[config.mk]
export PLATFORM = ihp-sg13g2
export DESIGN_NAME = clockdiv_multi_flat
export DESIGN_NICKNAME = d
export VERILOG_FILES = /design/src/rtl/clockdiv_multi_if.sv /design/src/rtl/clockdiv_multi.sv /design/src/flat_wrapper.sv
export SDC_FILE = /design/constraint.sdc
export NUM_CORES = 1
export LEC_CHECK = 0
export BUFFER_PORTS_ARGS = -buffer_cell sg13g2_buf_2
export CAP_MARGIN = 20
export CELL_PAD_IN_SITES_DETAIL_PLACEMENT = 1
export CELL_PAD_IN_SITES_GLOBAL_PLACEMENT = 1
export CORE_AREA = 30 30 260 286
export CTS_CLUSTER_DIAMETER = 30
export DETAILED_ROUTE_END_ITERATION = 8
export DIE_AREA = 0 0 290 316
export PLACE_DENSITY_LB_ADDON = 0.1
export SETUP_SLACK_MARGIN = 0.15
export SYNTH_ARGS = -nofsm -noshare
export SYNTH_HDL_FRONTEND = slang
export SYNTH_SLANG_ARGS = --single-unit
[constraint.sdc]
create_clock -name clk -period 1.78 [get_ports clk]
set_clock_uncertainty 0.05 [all_clocks]
set_input_delay 0.178 -clock clk [delete_from_list [all_inputs] [get_ports clk]]
set_output_delay 0.178 -clock clk [all_outputs]
set_load 0.02 [all_outputs]
[src/rtl/clockdiv_multi_if.sv]
// Configuration bus and per-channel outputs of the multi-channel clock divider.
// Optional macro CLKDIV_FREEZE_EN adds the freeze input.
interface clockdiv_multi_if #(
    parameter int NUM_CH = 4,
    parameter int CNT_W  = 24,
    parameter int CH_W   = 4
);
    logic              restart;
    logic              cfg_we;
    logic [CH_W-1:0]   cfg_ch;
    logic [CNT_W-1:0]  cfg_div;
    logic [NUM_CH-1:0] tick;
    logic [NUM_CH-1:0] sq;
    logic [NUM_CH-1:0] cfg_pending;
`ifdef CLKDIV_FREEZE_EN
    logic              freeze;
`endif

    // Controller side: drives configuration, observes the channel outputs.
    modport master (
        output restart, cfg_we, cfg_ch, cfg_div,
`ifdef CLKDIV_FREEZE_EN
        output freeze,
`endif
        input  tick, sq, cfg_pending
    );

    // Divider side.
    modport slave (
        input  restart, cfg_we, cfg_ch, cfg_div,
`ifdef CLKDIV_FREEZE_EN
        input  freeze,
`endif
        output tick, sq, cfg_pending
    );
endinterface

[src/rtl/clockdiv_multi.sv]
// clockdiv_multi: NUM_CH independent runtime-programmable dividers on the
// master clock. Each channel emits a one-cycle tick strobe every div_act+1
// cycles and a square wave toggling on each tick. Divisor changes are staged
// and take effect only at the channel's terminal count (glitch-free).
// Optional macro CLKDIV_FREEZE_EN adds a freeze input that holds all channels.
module clockdiv_multi #(
    parameter int NUM_CH   = 4,
    parameter int CNT_W    = 24,
    parameter int DIV_INIT = 1,
    parameter int CH_W     = 4
) (
    input  logic                clk,
    input  logic                clr,
    clockdiv_multi_if.slave     bus
);

    logic [CNT_W-1:0]  cnt_q      [NUM_CH];
    logic [CNT_W-1:0]  cnt_d      [NUM_CH];
    logic [CNT_W-1:0]  div_act_q  [NUM_CH];
    logic [CNT_W-1:0]  div_act_d  [NUM_CH];
    logic [CNT_W-1:0]  div_pend_q [NUM_CH];
    logic [CNT_W-1:0]  div_pend_d [NUM_CH];
    logic [NUM_CH-1:0] pend_q, pend_d;
    logic [NUM_CH-1:0] tick_q, tick_d;
    logic [NUM_CH-1:0] sq_q,   sq_d;
    logic [NUM_CH-1:0] wr_sel;
    logic              hold;

`ifdef CLKDIV_FREEZE_EN
    assign hold = bus.freeze;
`else
    assign hold = 1'b0;
`endif

    // Decode the write strobe; an out-of-range cfg_ch matches no channel.
    always_comb begin
        wr_sel = '0;
        for (int i = 0; i < NUM_CH; i++) begin
            wr_sel[i] = bus.cfg_we && (bus.cfg_ch == CH_W'(i));
        end
    end

    // Per-channel next state: restart, then freeze, then normal counting.
    always_comb begin
        for (int i = 0; i < NUM_CH; i++) begin
            cnt_d[i]      = cnt_q[i];
            div_act_d[i]  = div_act_q[i];
            div_pend_d[i] = div_pend_q[i];
            pend_d[i]     = pend_q[i];
            tick_d[i]     = 1'b0;
            sq_d[i]       = sq_q[i];

            if (bus.restart) begin
                cnt_d[i] = '0;
                sq_d[i]  = 1'b0;
                if (pend_q[i]) begin
                    div_act_d[i] = div_pend_q[i];
                end
                pend_d[i] = 1'b0;
                // A write coinciding with restart bypasses staging.
                if (wr_sel[i]) begin
                    div_act_d[i] = bus.cfg_div;
                end
            end else if (hold) begin
                if (wr_sel[i]) begin
                    div_pend_d[i] = bus.cfg_div;
                    pend_d[i]     = 1'b1;
                end
            end else begin
                if (cnt_q[i] == div_act_q[i]) begin
                    cnt_d[i]  = '0;
                    tick_d[i] = 1'b1;
                    sq_d[i]   = ~sq_q[i];
                    if (pend_q[i]) begin
                        div_act_d[i] = div_pend_q[i];
                        pend_d[i]    = 1'b0;
                    end
                end else begin
                    cnt_d[i] = cnt_q[i] + 1'b1;
                end
                // Staged after any apply above, so a write on the terminal
                // cycle waits for the following boundary.
                if (wr_sel[i]) begin
                    div_pend_d[i] = bus.cfg_div;
                    pend_d[i]     = 1'b1;
                end
            end
        end
    end

    // Counter, active divisor and output registers with synchronous clear.
    always_ff @(posedge clk) begin
        if (clr) begin
            for (int i = 0; i < NUM_CH; i++) begin
                cnt_q[i]     <= '0;
                div_act_q[i] <= CNT_W'(DIV_INIT);
            end
            pend_q <= '0;
            tick_q <= '0;
            sq_q   <= '0;
        end else begin
            for (int i = 0; i < NUM_CH; i++) begin
                cnt_q[i]     <= cnt_d[i];
                div_act_q[i] <= div_act_d[i];
            end
            pend_q <= pend_d;
            tick_q <= tick_d;
            sq_q   <= sq_d;
        end
    end

    // Staged divisor is only consumed when pend is set, so it needs no clear.
    always_ff @(posedge clk) begin
        for (int i = 0; i < NUM_CH; i++) begin
            div_pend_q[i] <= div_pend_d[i];
        end
    end

    assign bus.tick        = tick_q;
    assign bus.sq          = sq_q;
    assign bus.cfg_pending = pend_q;

endmodule

[src/flat_wrapper.sv]
// flat-port wrapper written by rule: the top's interface ports become plain ports
module clockdiv_multi_flat 
#(
    parameter int NUM_CH   = 4,
    parameter int CNT_W    = 24,
    parameter int DIV_INIT = 1,
    parameter int CH_W     = 4
)
  (clk, clr, bus_restart, bus_cfg_we, bus_cfg_ch, bus_cfg_div, bus_tick, bus_sq, bus_cfg_pending);
  clockdiv_multi_if #(.NUM_CH(NUM_CH), .CNT_W(CNT_W), .CH_W(CH_W)) bus_i ();
  input  logic clk;
  input  logic clr;
  input wire logic [$bits(bus_i.restart)-1:0] bus_restart;
  input wire logic [$bits(bus_i.cfg_we)-1:0] bus_cfg_we;
  input wire logic [$bits(bus_i.cfg_ch)-1:0] bus_cfg_ch;
  input wire logic [$bits(bus_i.cfg_div)-1:0] bus_cfg_div;
  output wire logic [$bits(bus_i.tick)-1:0] bus_tick;
  output wire logic [$bits(bus_i.sq)-1:0] bus_sq;
  output wire logic [$bits(bus_i.cfg_pending)-1:0] bus_cfg_pending;
  assign bus_i.restart = bus_restart;
  assign bus_i.cfg_we = bus_cfg_we;
  assign bus_i.cfg_ch = bus_cfg_ch;
  assign bus_i.cfg_div = bus_cfg_div;
  assign bus_tick = bus_i.tick;
  assign bus_sq = bus_i.sq;
  assign bus_cfg_pending = bus_i.cfg_pending;
  clockdiv_multi #(.NUM_CH(NUM_CH), .CNT_W(CNT_W), .DIV_INIT(DIV_INIT), .CH_W(CH_W)) u_core (.clk(clk), .clr(clr), .bus(bus_i));
endmodule
======== Word level (Yosys, flattened, before mapping) ========
Memory sizes are Yosys's and may differ from the RTL's.
Cells that the tools add are included.
cells by class
  add/sub/neg operators ................... 4
  multipliers ............................. 0
  div/mod/pow operators ................... 0
  $lt $le $gt $ge ......................... 0
  equality and inequality tests ........... 7
  shift operators ......................... 0
  multiplexer cells ....................... 55
  bitwise gates (word level) .............. 12
  reductions and logical operators ........ 10
operators with widths
  cell                                                                    count
  24-bit 2-to-1 mux                                                       40
  24-bit by 1-bit adder with 24-bit output (second input constant)        4
  24-bit equality test                                                    4
  1-bit 2-to-1 mux                                                        15
  4-bit by 2-bit equality test with 1-bit output (second input constant)  2
  1-bit OR                                                                8
  2-bit nonzero test                                                      4
  4-bit by 1-bit equality test with 1-bit output (second input constant)  1
  1-bit logical AND                                                       4
  4-bit logical NOT                                                       1
  1-bit NOT                                                               4
  2-bit OR reduction                                                      1
storage, ports and cells
  flip-flop bits (word level) ............. 12
  bits in latches ......................... 0
  memory bits (writable) .................. 288
  memory bits (read-only) ................. 0
  bits of input ports ..................... 32
  output and inout bits ................... 12
  logic and storage cells ................. 100
  memories ................................ 3
memories
  memory             depth  bits a word  rd ports  clocked after Yosys merged registers in  write ports  line                  RTL
  u_core.cnt_q       4      24           4         0                                        4            clockdiv_multi.sv:17  logic [CNT_W-1:0] cnt_q [NUM_CH];
  u_core.div_act_q   4      24           4         0                                        4            clockdiv_multi.sv:19  logic [CNT_W-1:0] div_act_q [NUM_CH];
  u_core.div_pend_q  4      24           4         0                                        4            clockdiv_multi.sv:21  logic [CNT_W-1:0] div_pend_q [NUM_CH];

======== Logic depth before layout (Yosys ltp) ========
Gate-level depths: netlist (run 1).
  depth after elaboration ................. 5
  mapped depth ............................ 9
  depth with buffers taken out ............ 5

======== Worst setup path after synthesis (run 1) ========
OpenSTA, ideal clock, no wires.
  path kind ............................... register to register
  start ................................... memory u_core.cnt_q[0][0]
  end ..................................... memory u_core.cnt_q[0][20]
  library setup time ...................... 0.120 ns
  data arrival time ....................... 1.079 ns
  data required time ...................... 1.610 ns
  path slack .............................. 0.531 ns
  cell stages (with the launch flop) ...... 8
  path buffers ............................ 2
  clock period less this slack ............ 1.249 ns
  cells stage by stage .................... dfrbpq_1 -> buf_8 -> nand4_1 -> nor4_2 -> buf_8 -> nand4_1 -> xor2_1 -> nor2_2
RTL lines
  what         line
  from (decl)  clockdiv_multi.sv:17

==> summary.txt, run 1 <==
Status = finished with violations
Failing checks = max-fanout violations
Slew HR = 87.30%
Starting Density = 50.45%
Max-fanout violation count = 1
Synth top area cells = dfrbpq_1, mux2_1, xor2_1
Worst slack, placed = 0.1095 ns
Worst min path class = input port to flop
Pins Over Slew Limit = 0
Final Hold Viols = 0
Synthesized instance count = 1651
Vias per inst = 5.720
Max Used Layer = Metal5
Largest net degree at the start of global routing = 17
Max rail drop VDD = 0.01108 V
Leak pwr = 1332 nW
WL per Instance = 28.93 um
Minimum clock period after layout = 1.539 ns
N_taps = 0
Area growth syn-to-layout = 28.97%
Clock latency at the later pin of the worst-skew pair = 0.41 ns
Die width = 290 um
CTS tree = built
Data arrival, critical path = 1.77 ns
Slew @ Worst Pin = 0.3184 ns
Placed Area = 31360 sq um
CP Data Required Time = 2.02 ns
Hold slack final = 0.06011 ns
Worst-path clk slew = 0.02 ns
Setup WS post-layout = 0.2414 ns
H-tree levels = 4
Commonest cells after routing, fill and taps aside = dfrbpq_1, tiehi, buf_1
Layout cell share with drive strength beyond 1 = 12.17%
Finish-stage setup viols = 0
Yosys top cell by area = dfrbpq_1
Gr ovfl total = 0
CP Capture Type = flop
Yosys warnings = 1
Site Rows = 67
PwrDens = 636.9 nW/um^2
Post-Route WL = 64.17 mm
CP top delay family = buffers and inverters
Core area = 58110 sq um
Final Total Pwr = 24.08 mW
Distinct cell type count after synthesis = 30
WP buf/inv = 5
Initial DRC Count = 617
Syn Area/Cell = 17.76 sq um
DRC = 0
Vias in the first global route = 13369
Routability cong. = 0.4828
N_diodes = 0
CTS Buffer Depth = 3
Fmax = 649.9 MHz
Initial antenna violation count = 0
Period utilization = 86.44%
IO Count = 44
Vias post-DR = 12687
Seq cells post-synth = 300
Die H = 316 um
Dpl cells = 2001
Crit path cell chain = dlygate4sd3_1, buf_2, and2_1, nand4_1, buf_2, buf_1, buf_1, mux2_1, or2_1, mux2_1
Fin area = 37810 sq um
Post-route ant nets = 0
Critical path launch point type = input port
Worst path max stage delay = 0.36 ns
Fin Setup TNS = 0 ns
Tot GR Track Use = 9.214%
Clock sinks = 300
Fin cells = 2218
Layout Nets = 2178
Count of input and output buffers = 43
Crit path max fanout = 8
Max Cap Viol = 0
Crit Path Class = input port to flop
CP max-delay cell = dlygate4sd3_1
Global-route wire length before repair = 98.09 mm
Root buf cell = buf_8
Share of the synthesized area in the top cell type = 50.13%
Metal3 Routed Length = 25.24 mm
Die area = 91640 sq um
RSZ-0062 raised after global routing = false
Register area share after synthesis = 50.13%
Synth Flop Type = dfrbpq_1
Metal4 wire length = 1.972 mm
Netlist Area Pre-Place = 29320 sq um
Num CTS Buffers = 109
Drt first pass iters = 4
Dpl hpwl = 46.35 mm
Final core utilization = 65.07%
Metal2 Routed Length = 36.78 mm
## logic make-up after synthesis
logic type / Yosys count / share of synthesized area (%)
flip-flops: 300 / 50.13
AO/OA/AOI/OAI: 193 / 5.985
AND/OR/NAND/NOR: 650 / 20.08
buffers and inverters: 196 / 6.827
XOR/XNOR: 186 / 9.210
other: 1 / 0.02476
multiplexers: 125 / 7.737
## timing repair
item | in CTS | in global routing
pin swaps | 1 | 3
resized for setup | 3 | 6
endpoints found under the setup margin | 35 | 122
hold endpoints to repair | 25 | 0
setup buffers | 2 | 6
hold buffers | 26 | 0
cloned | 0 | 0
## worst paths after layout
path                            slack, ns  cells past startpoint                              start                                   end
worst max-delay path                 0.24                     10                      bus_cfg_ch[1]   u_core.div_act_q[2][0]$_SDFFE_PP1P_
worst min-delay path                 0.06                      2                     bus_cfg_div[0]     u_core.div_pend_q[3][0]$_DFFE_PP_
worst max register to register       0.24                      6      u_core.cnt_q[2][4]$_SDFF_PP0_  u_core.div_act_q[2][22]$_SDFFE_PP0P_
worst min register to register       0.23                      2  u_core.div_pend_q[3][3]$_DFFE_PP_     u_core.div_pend_q[3][3]$_DFFE_PP_
## layer usage
| layer | vias to the layer above | track usage (%) |
|---|---|---|
| Metal2 | 5897 | 24.97 |
| Metal5 | - | 0.07800 |
| Metal4 | 6 | 0.1928 |
| Metal1 | 6531 | - |
| Metal3 | 253 | 12.98 |
## report_power, final
part	total (mW)	switching (mW)	internal, mW
Clock	13.5	3.45	10.1
Combinational	0.692	0.443	0.249
Sequential	9.87	0.181	9.69
## state kept, by name, indices dropped and copies added (netlist names)
| name | cells |
|---|---|
| u_core.div_act_q | 96 |
| u_core.bus.sq | 4 |
| u_core.bus.tick | 4 |
| u_core.cnt_q | 96 |
| u_core.bus.cfg_pending | 4 |
| u_core.div_pend_q | 96 |
## cell usage after synthesis, drive strengths merged, types with 4 or more instances
library cell,n
dfrbpq,300
buf,151
nand2,141
nand3,134
mux2,125
xor2,113
nor2,111
a21oi,106
nor2b,94
o21ai,86
xnor2,73
or2,57
inv,45
nand4,35
nor4,25
nor3,21
and4,13
and3,7
and2,6
or3,4
## final cells by class
class	count	area [sq um]
Timing Repair Buffer	236	2130
Multi-Input combinational cell	1154	12640
Sequential cell	300	14700
Clock inverter	50	341.1
Fill cell	3488	20300
Clock buffer	133	5576
Tie cell	300	2177
Inverter	45	244.9
No activity file was read; power rests on OpenSTA's default activity.
==> run 2, diff against run 1 <==
--- a/config.mk
+++ b/config.mk
@@ -14,6 +14,7 @@
 export DETAILED_ROUTE_END_ITERATION = 8
 export DIE_AREA = 0 0 290 316
 export PLACE_DENSITY_LB_ADDON = 0.1
+export RECOVER_POWER = 50
 export SETUP_SLACK_MARGIN = 0.15
 export SYNTH_ARGS = -nofsm -noshare
 export SYNTH_HDL_FRONTEND = slang
==> run 2 against run 1 <==
Effect of this change:
- first-iteration DRC count grew 1.3%
- maximum frequency shrank 3.2%
- final cell count is the same
- largest cell class unchanged
- the run still ends with max-fanout violations unresolved
- sequential share of layout area grew 0.13 points
- sequential power is essentially flat
==> summary.txt, run 2 (synthesized netlist as in run 1, its figures left out) <==
CP Data Required Time = 2.01 ns (about the same)
Post-route ant nets = 0 (unchanged)
N_diodes = 0 (unchanged)
Slew @ Worst Pin = 0.3533 ns (+0.03482 ns)
Finish-stage setup viols = 0 (unchanged)
Hold slack final = 0.06295 ns (+0.002844 ns)
Fin Setup TNS = 0 ns (unchanged)
Vias per inst = 5.690 (-0.53%)
Final core utilization = 64.84% (-0.22 points)
Die width = 290 um (unchanged)
Largest net degree at the start of global routing = 17 (unchanged)
Clock sinks = 300 (unchanged)
Crit path cell chain = xor2_1, nor4_1, and4_1, a21oi_2, buf_1, mux2_1
Fin cells = 2218 (unchanged)
Global-route wire length before repair = 98.09 mm (unchanged)
Vias in the first global route = 13369 (unchanged)
RSZ-0062 raised after global routing = false
Data arrival, critical path = 1.82 ns (+0.05 ns)
Root buf cell = buf_8
Worst min path class = input port to flop
Slew HR = 85.91% (-1.4 points)
Leak pwr = 1336 nW (+0.29%)
CTS tree = built
Crit Path Class = flop to flop
WP buf/inv = 1 (-4)
Die H = 316 um (unchanged)
Period utilization = 89.28% (+2.8 points)
Layout cell share with drive strength beyond 1 = 10.78% (-1.4 points)
Area growth syn-to-layout = 28.53%
Final Hold Viols = 0 (unchanged)
Routability cong. = 0.4828 (unchanged)
Dpl cells = 2001 (unchanged)
Max Cap Viol = 0 (unchanged)
Fmax = 629.2 MHz (-3.2%)
Post-Route WL = 64.09 mm (-0.12%)
CP top delay family = simple AND/OR/NAND/NOR gates
Vias post-DR = 12620 (-0.53%)
Starting Density = 50.45% (unchanged)
Core area = 58110 sq um (unchanged)
Worst path max stage delay = 0.28 ns (-0.08 ns)
Gr ovfl total = 0 (unchanged)
Crit path max fanout = 7 (-1)
DRC = 0 (unchanged)
Drt first pass iters = 4 (unchanged)
CP Capture Type = flop
Commonest cells after routing, fill and taps aside = dfrbpq_1, tiehi, buf_1
Initial antenna violation count = 0 (unchanged)
CP max-delay cell = nor4_1
CTS Buffer Depth = 3 (unchanged)
Largest registers = u_core.cnt_q x96, u_core.div_act_q x96, u_core.div_pend_q x96
Pins Over Slew Limit = 0 (unchanged)
Dpl hpwl = 46.35 mm (unchanged)
Minimum clock period after layout = 1.589 ns (+0.05066 ns)
Die area = 91640 sq um (unchanged)
Tot GR Track Use = 9.214% (unchanged)
H-tree levels = 4 (unchanged)
Critical path launch point type = flop
Num CTS Buffers = 109 (unchanged)
Status = finished with violations
Failing checks = max-fanout violations
PwrDens = 638.8 nW/um^2 (+0.30%)
Worst-path clk slew = 0.02 ns (about the same)
N_taps = 0 (unchanged)
IO Count = 44 (unchanged)
Final Total Pwr = 24.07 mW (about the same)
Max rail drop VDD = 0.01020 V (-7.9%)
Count of input and output buffers = 43 (unchanged)
Initial DRC Count = 625 (+1.3%)
Max-fanout violation count = 1 (unchanged)
WL per Instance = 28.90 um (-0.12%)
Clock latency at the later pin of the worst-skew pair = 0.41 ns (about the same)
Site Rows = 67 (unchanged)
Layout Nets = 2178 (unchanged)
==> run 2: worst reg2reg max path: cells and delay by family, from the launching register on <==
family	cells	stage delay [ns]
AND/OR/NAND/NOR	2	0.55
flip-flops	1	0.22
buffers and inverters	1	0.20
multiplexers	1	0.18
AO/OA/AOI/OAI	1	0.15
XOR/XNOR	1	0.13
==> run 2: cell type report <==
class / instances / area [sq um]
flip-flops and latches: 300 / 14700
multi-input cells: 1154 / 12610
tie cells: 300 / 2177
clock inverters: 50 / 341.1
clock buffers: 133 / 5576
inverters: 45 / 244.9
repair buffers: 236 / 2034
fillers: 3499 / 20430
==> run 2: stage by stage <==
stage / instance area [sq um] / setup slack, ns
final: 37680 / 0.1907
after global routing: 37680 / 0.08063
after CTS: 37730 / 0.1510
after detailed placement: 31360 / 0.1095
after global placement: 31360 / 0.1101
after floorplan: 31490 / 0.5312
==> run 2: repair_timing <==
item                       in CTS  in global routing
resized for setup               3                  6
pin swaps                       1                  3
hold endpoints to repair       25                  0
setup endpoints to repair      35                122
setup buffers                   2                  6
hold buffers                   26                  0
==> run 2: path summary, 6_finish.rpt <==
path	start	end	slack [ns]	depth (start not counted)
worst max register to register	u_core.cnt_q[2][16]$_SDFF_PP0_	u_core.div_act_q[2][22]$_SDFFE_PP0P_	0.19	6
worst max-delay path	u_core.cnt_q[2][16]$_SDFF_PP0_	u_core.div_act_q[2][22]$_SDFFE_PP0P_	0.19	6
worst min register to register	u_core.div_pend_q[2][19]$_DFFE_PP_	u_core.div_pend_q[2][19]$_DFFE_PP_	0.23	2
worst min-delay path	bus_cfg_div[0]	u_core.div_pend_q[3][0]$_DFFE_PP_	0.06	2
==> run 2: layer usage <==
| metal | wire, um | up-vias | track usage [%] |
|---|---|---|---|
| Metal5 | 143 | - | 0.07800 |
| Metal4 | 2380 | 4 | 0.1928 |
| Metal3 | 25150 | 249 | 12.98 |
| Metal2 | 36420 | 5835 | 24.97 |
| Metal1 | - | 6532 | - |
==> run 2: report_power, final <==
part | total (mW) | internal, mW | switching (mW)
combinational | 0.684 | 0.244 | 0.441
clock | 13.5 | 10.1 | 3.44
sequential | 9.87 | 9.69 | 0.181
==> run 3, diff against run 2 <==
==> constraint.sdc (replaced) <==
create_clock -name clk -period 1.7 [get_ports clk]
set_clock_uncertainty 0.05 [all_clocks]
set_input_delay 0.17 -clock clk [delete_from_list [all_inputs] [get_ports clk]]
set_output_delay 0.17 -clock clk [all_outputs]
set_load 0.02 [all_outputs]
==> run 3 against run 2 <==
Effect of this change:
- the run still ends with max-fanout violations unresolved
- clock power increased by 4%
- global-route usage increased by 0.12 points
- total power increased by 3.9%
- register-to-register slack got worse by 0.02 ns
- flip-flop and latch count unchanged
- hold slack got worse by 0.0089 ns
- cell area increased by 0.71%
- maximum frequency increased by 3.7%
==> summary.txt, run 3 (synthesized netlist as in run 1, its figures left out) <==
Num CTS Buffers = 108 (-0.92%)
Fin area = 37940 sq um (+0.71%)
Slew @ Worst Pin = 0.3256 ns (-0.02764 ns)
Fin cells = 2237 (+0.86%)
PwrDens = 659.3 nW/um^2 (+3.2%)
CTS tree = built
P_int = 20.79 mW (+4.0%)
Max Cap Viol = 0 (unchanged)
Clock sinks = 300 (unchanged)
Fin Setup TNS = 0 ns (unchanged)
Starting Density = 50.45% (unchanged)
Sequential share of power = 41.2% (+0.2 points)
Vias post-DR = 12658 (+0.30%)
Sw frac = 16.87% (about the same)
CP top delay family = simple AND/OR/NAND/NOR gates
Site Rows = 67 (unchanged)
Status = finished with violations
DRC = 0 (unchanged)
IO Count = 44 (unchanged)
Critical path launch point type = flop
Data arrival, critical path = 1.77 ns (-0.05 ns)
Leak pwr = 1319 nW (-1.3%)
Global-route wire length before repair = 98.94 mm (+0.86%)
N_taps = 0 (unchanged)
Drt first pass iters = 5 (+1)
Root buf cell = buf_8
Clock power share = 55.8% (-0.4 points)
Commonest cells after routing, fill and taps aside = tiehi, dfrbpq_1, buf_1
N_diodes = 0 (unchanged)
Post-Route WL = 65.87 mm (+2.8%)
Hold slack final = 0.05410 ns (-0.008859 ns)
Post-route ant nets = 0 (unchanged)
Final Hold Viols = 0 (unchanged)
Count of input and output buffers = 43 (unchanged)
Final core utilization = 65.30% (+0.46 points)
Gr ovfl total = 0 (unchanged)
Switching Power = 4.221 mW (+3.9%)
CP Capture Type = flop
Clock latency at the later pin of the worst-skew pair = 0.41 ns (about the same)
Worst-path clk slew = 0.02 ns (about the same)
WP buf/inv = 1 (unchanged)
Dpl hpwl = 46.67 mm (+0.69%)
Crit path max fanout = 8 (+1)
Worst path max stage delay = 0.25 ns (-0.03 ns)
Finish-stage setup viols = 0 (unchanged)
Area growth syn-to-layout = 29.44%
Pins Over Slew Limit = 0 (unchanged)
Slew HR = 87.01% (+1.1 points)
CP Data Required Time = 1.93 ns (-0.08 ns)
RSZ-0062 raised after global routing = true
CTS Buffer Depth = 3 (unchanged)
Failing checks = max-fanout violations
CP max-delay cell = dfrbpq_1
Vias per inst = 5.658 (-0.55%)
Die width = 290 um (unchanged)
Layout cell share with drive strength beyond 1 = 12.11% (+1.3 points)
Vias in the first global route = 13288 (-0.61%)
WL per Instance = 29.45 um (+1.9%)
H-tree levels = 4 (unchanged)
Core area = 58110 sq um (unchanged)
Crit Path Class = flop to flop
Worst min path class = input port to flop
Initial antenna violation count = 0 (unchanged)
Placed Area = 31450 sq um (+0.27%)
Largest net degree at the start of global routing = 17 (unchanged)
Period utilization = 90.13% (+0.85 points)
Die area = 91640 sq um (unchanged)
Most common cell after layout, fill and taps aside = tiehi
Fmax = 652.7 MHz (+3.7%)
Tot GR Track Use = 9.332% (+0.12 points)
Dpl cells = 2002 (+0.050%)
Combinational fraction of design power = 3.0% (+0.2 points)
Routability cong. = 0.4786 (-0.87%)
Die H = 316 um (unchanged)
Largest registers = u_core.cnt_q x96, u_core.div_act_q x96, u_core.div_pend_q x96
Minimum clock period after layout = 1.532 ns (-0.05704 ns)
Max rail drop VDD = 0.009692 V (-5.0%)
Initial DRC Count = 704 (+13%)
Layout Nets = 2197 (+0.87%)
Crit path cell chain = xor2_1, nor4_1, and4_1, a21oi_1, buf_1, mux2_1
Max-fanout violation count = 1 (unchanged)
[run 3: changes by cell type in the layout (fill, tap and decap cells not counted), moves of 2 or more]
cell / before / now
buf_2: 39 / 49
buf_4: 2 / 8
nor4_1: 15 / 9
nor4_2: 10 / 16
buf_1: 169 / 172
dlygate4sd3_1: 26 / 23
dfrbpq_1: 300 / 298
dfrbpq_2: 0 / 2
inv_2: 23 / 25
nor3_1: 19 / 17
nor3_2: 2 / 4
[run 3: per-layer routing]
metal | share of wire, % | wire, um | GRT usage [%] | vias to the layer above
Metal1 | - | - | - | 6578
Metal2 | 59 | 38540 | 25.59 | 5841
Metal3 | 38 | 25310 | 12.89 | 237
Metal4 | 3.0 | 1992 | 0.3198 | 2
Metal5 | 0.044 | 29 | 0 | -
[run 3: what timing repair did]
item / 4_1_cts / 5_1_grt
gates cloned: 0 / 0
resized for setup: 6 / 17
pin swaps: 5 / 16
setup buffers: 5 / 25
setup endpoints to repair: 131 / 156
hold endpoints to repair: 23 / 0
hold buffers: 23 / 0
[run 3: metrics by stage]
stage	setup slack (ns)	power [mW]
after floorplan	0.4512	10.79
after global placement	0.02807	11.00
after detailed placement	-0.005703	11.03
after CTS	0.1548	25.03
after global routing	0.07309	25.54
final	0.1678	25.02
[run 3: final cells by class]
| class | count | area, sq um |
|---|---|---|
| multi-input cells | 1154 | 12700 |
| tie cells | 300 | 2177 |
| clock buffers | 129 | 5481 |
| repair buffers | 256 | 2279 |
| inverters | 45 | 244.9 |
| flip-flops and latches | 300 | 14700 |
| fillers | 3528 | 20160 |
| clock inverters | 53 | 366.5 |
[run 3: final timing paths]
kind	start	endpoint	slack, ns	cells past startpoint
setup reg to reg	u_core.cnt_q[3][0]$_SDFF_PP0_	u_core.div_act_q[3][11]$_SDFFE_PP0P_	0.17	6
hold reg to reg	u_core.div_pend_q[2][18]$_DFFE_PP_	u_core.div_pend_q[2][18]$_DFFE_PP_	0.23	2
setup / recovery	u_core.cnt_q[3][0]$_SDFF_PP0_	u_core.div_act_q[3][11]$_SDFFE_PP0P_	0.17	6
hold / removal	bus_cfg_div[2]	u_core.div_pend_q[0][2]$_DFFE_PP_	0.05	2
[run 3: power groups by stage]
stage	Combinational, mW	Sequential (mW)	Clock [mW]
detailed placement	0.661	10.4	0
floorplan	0.487	10.3	0
global placement	0.635	10.4	0
finish	0.744	10.3	14.0
global route	0.829	10.3	14.4
CTS	0.714	10.3	14.0
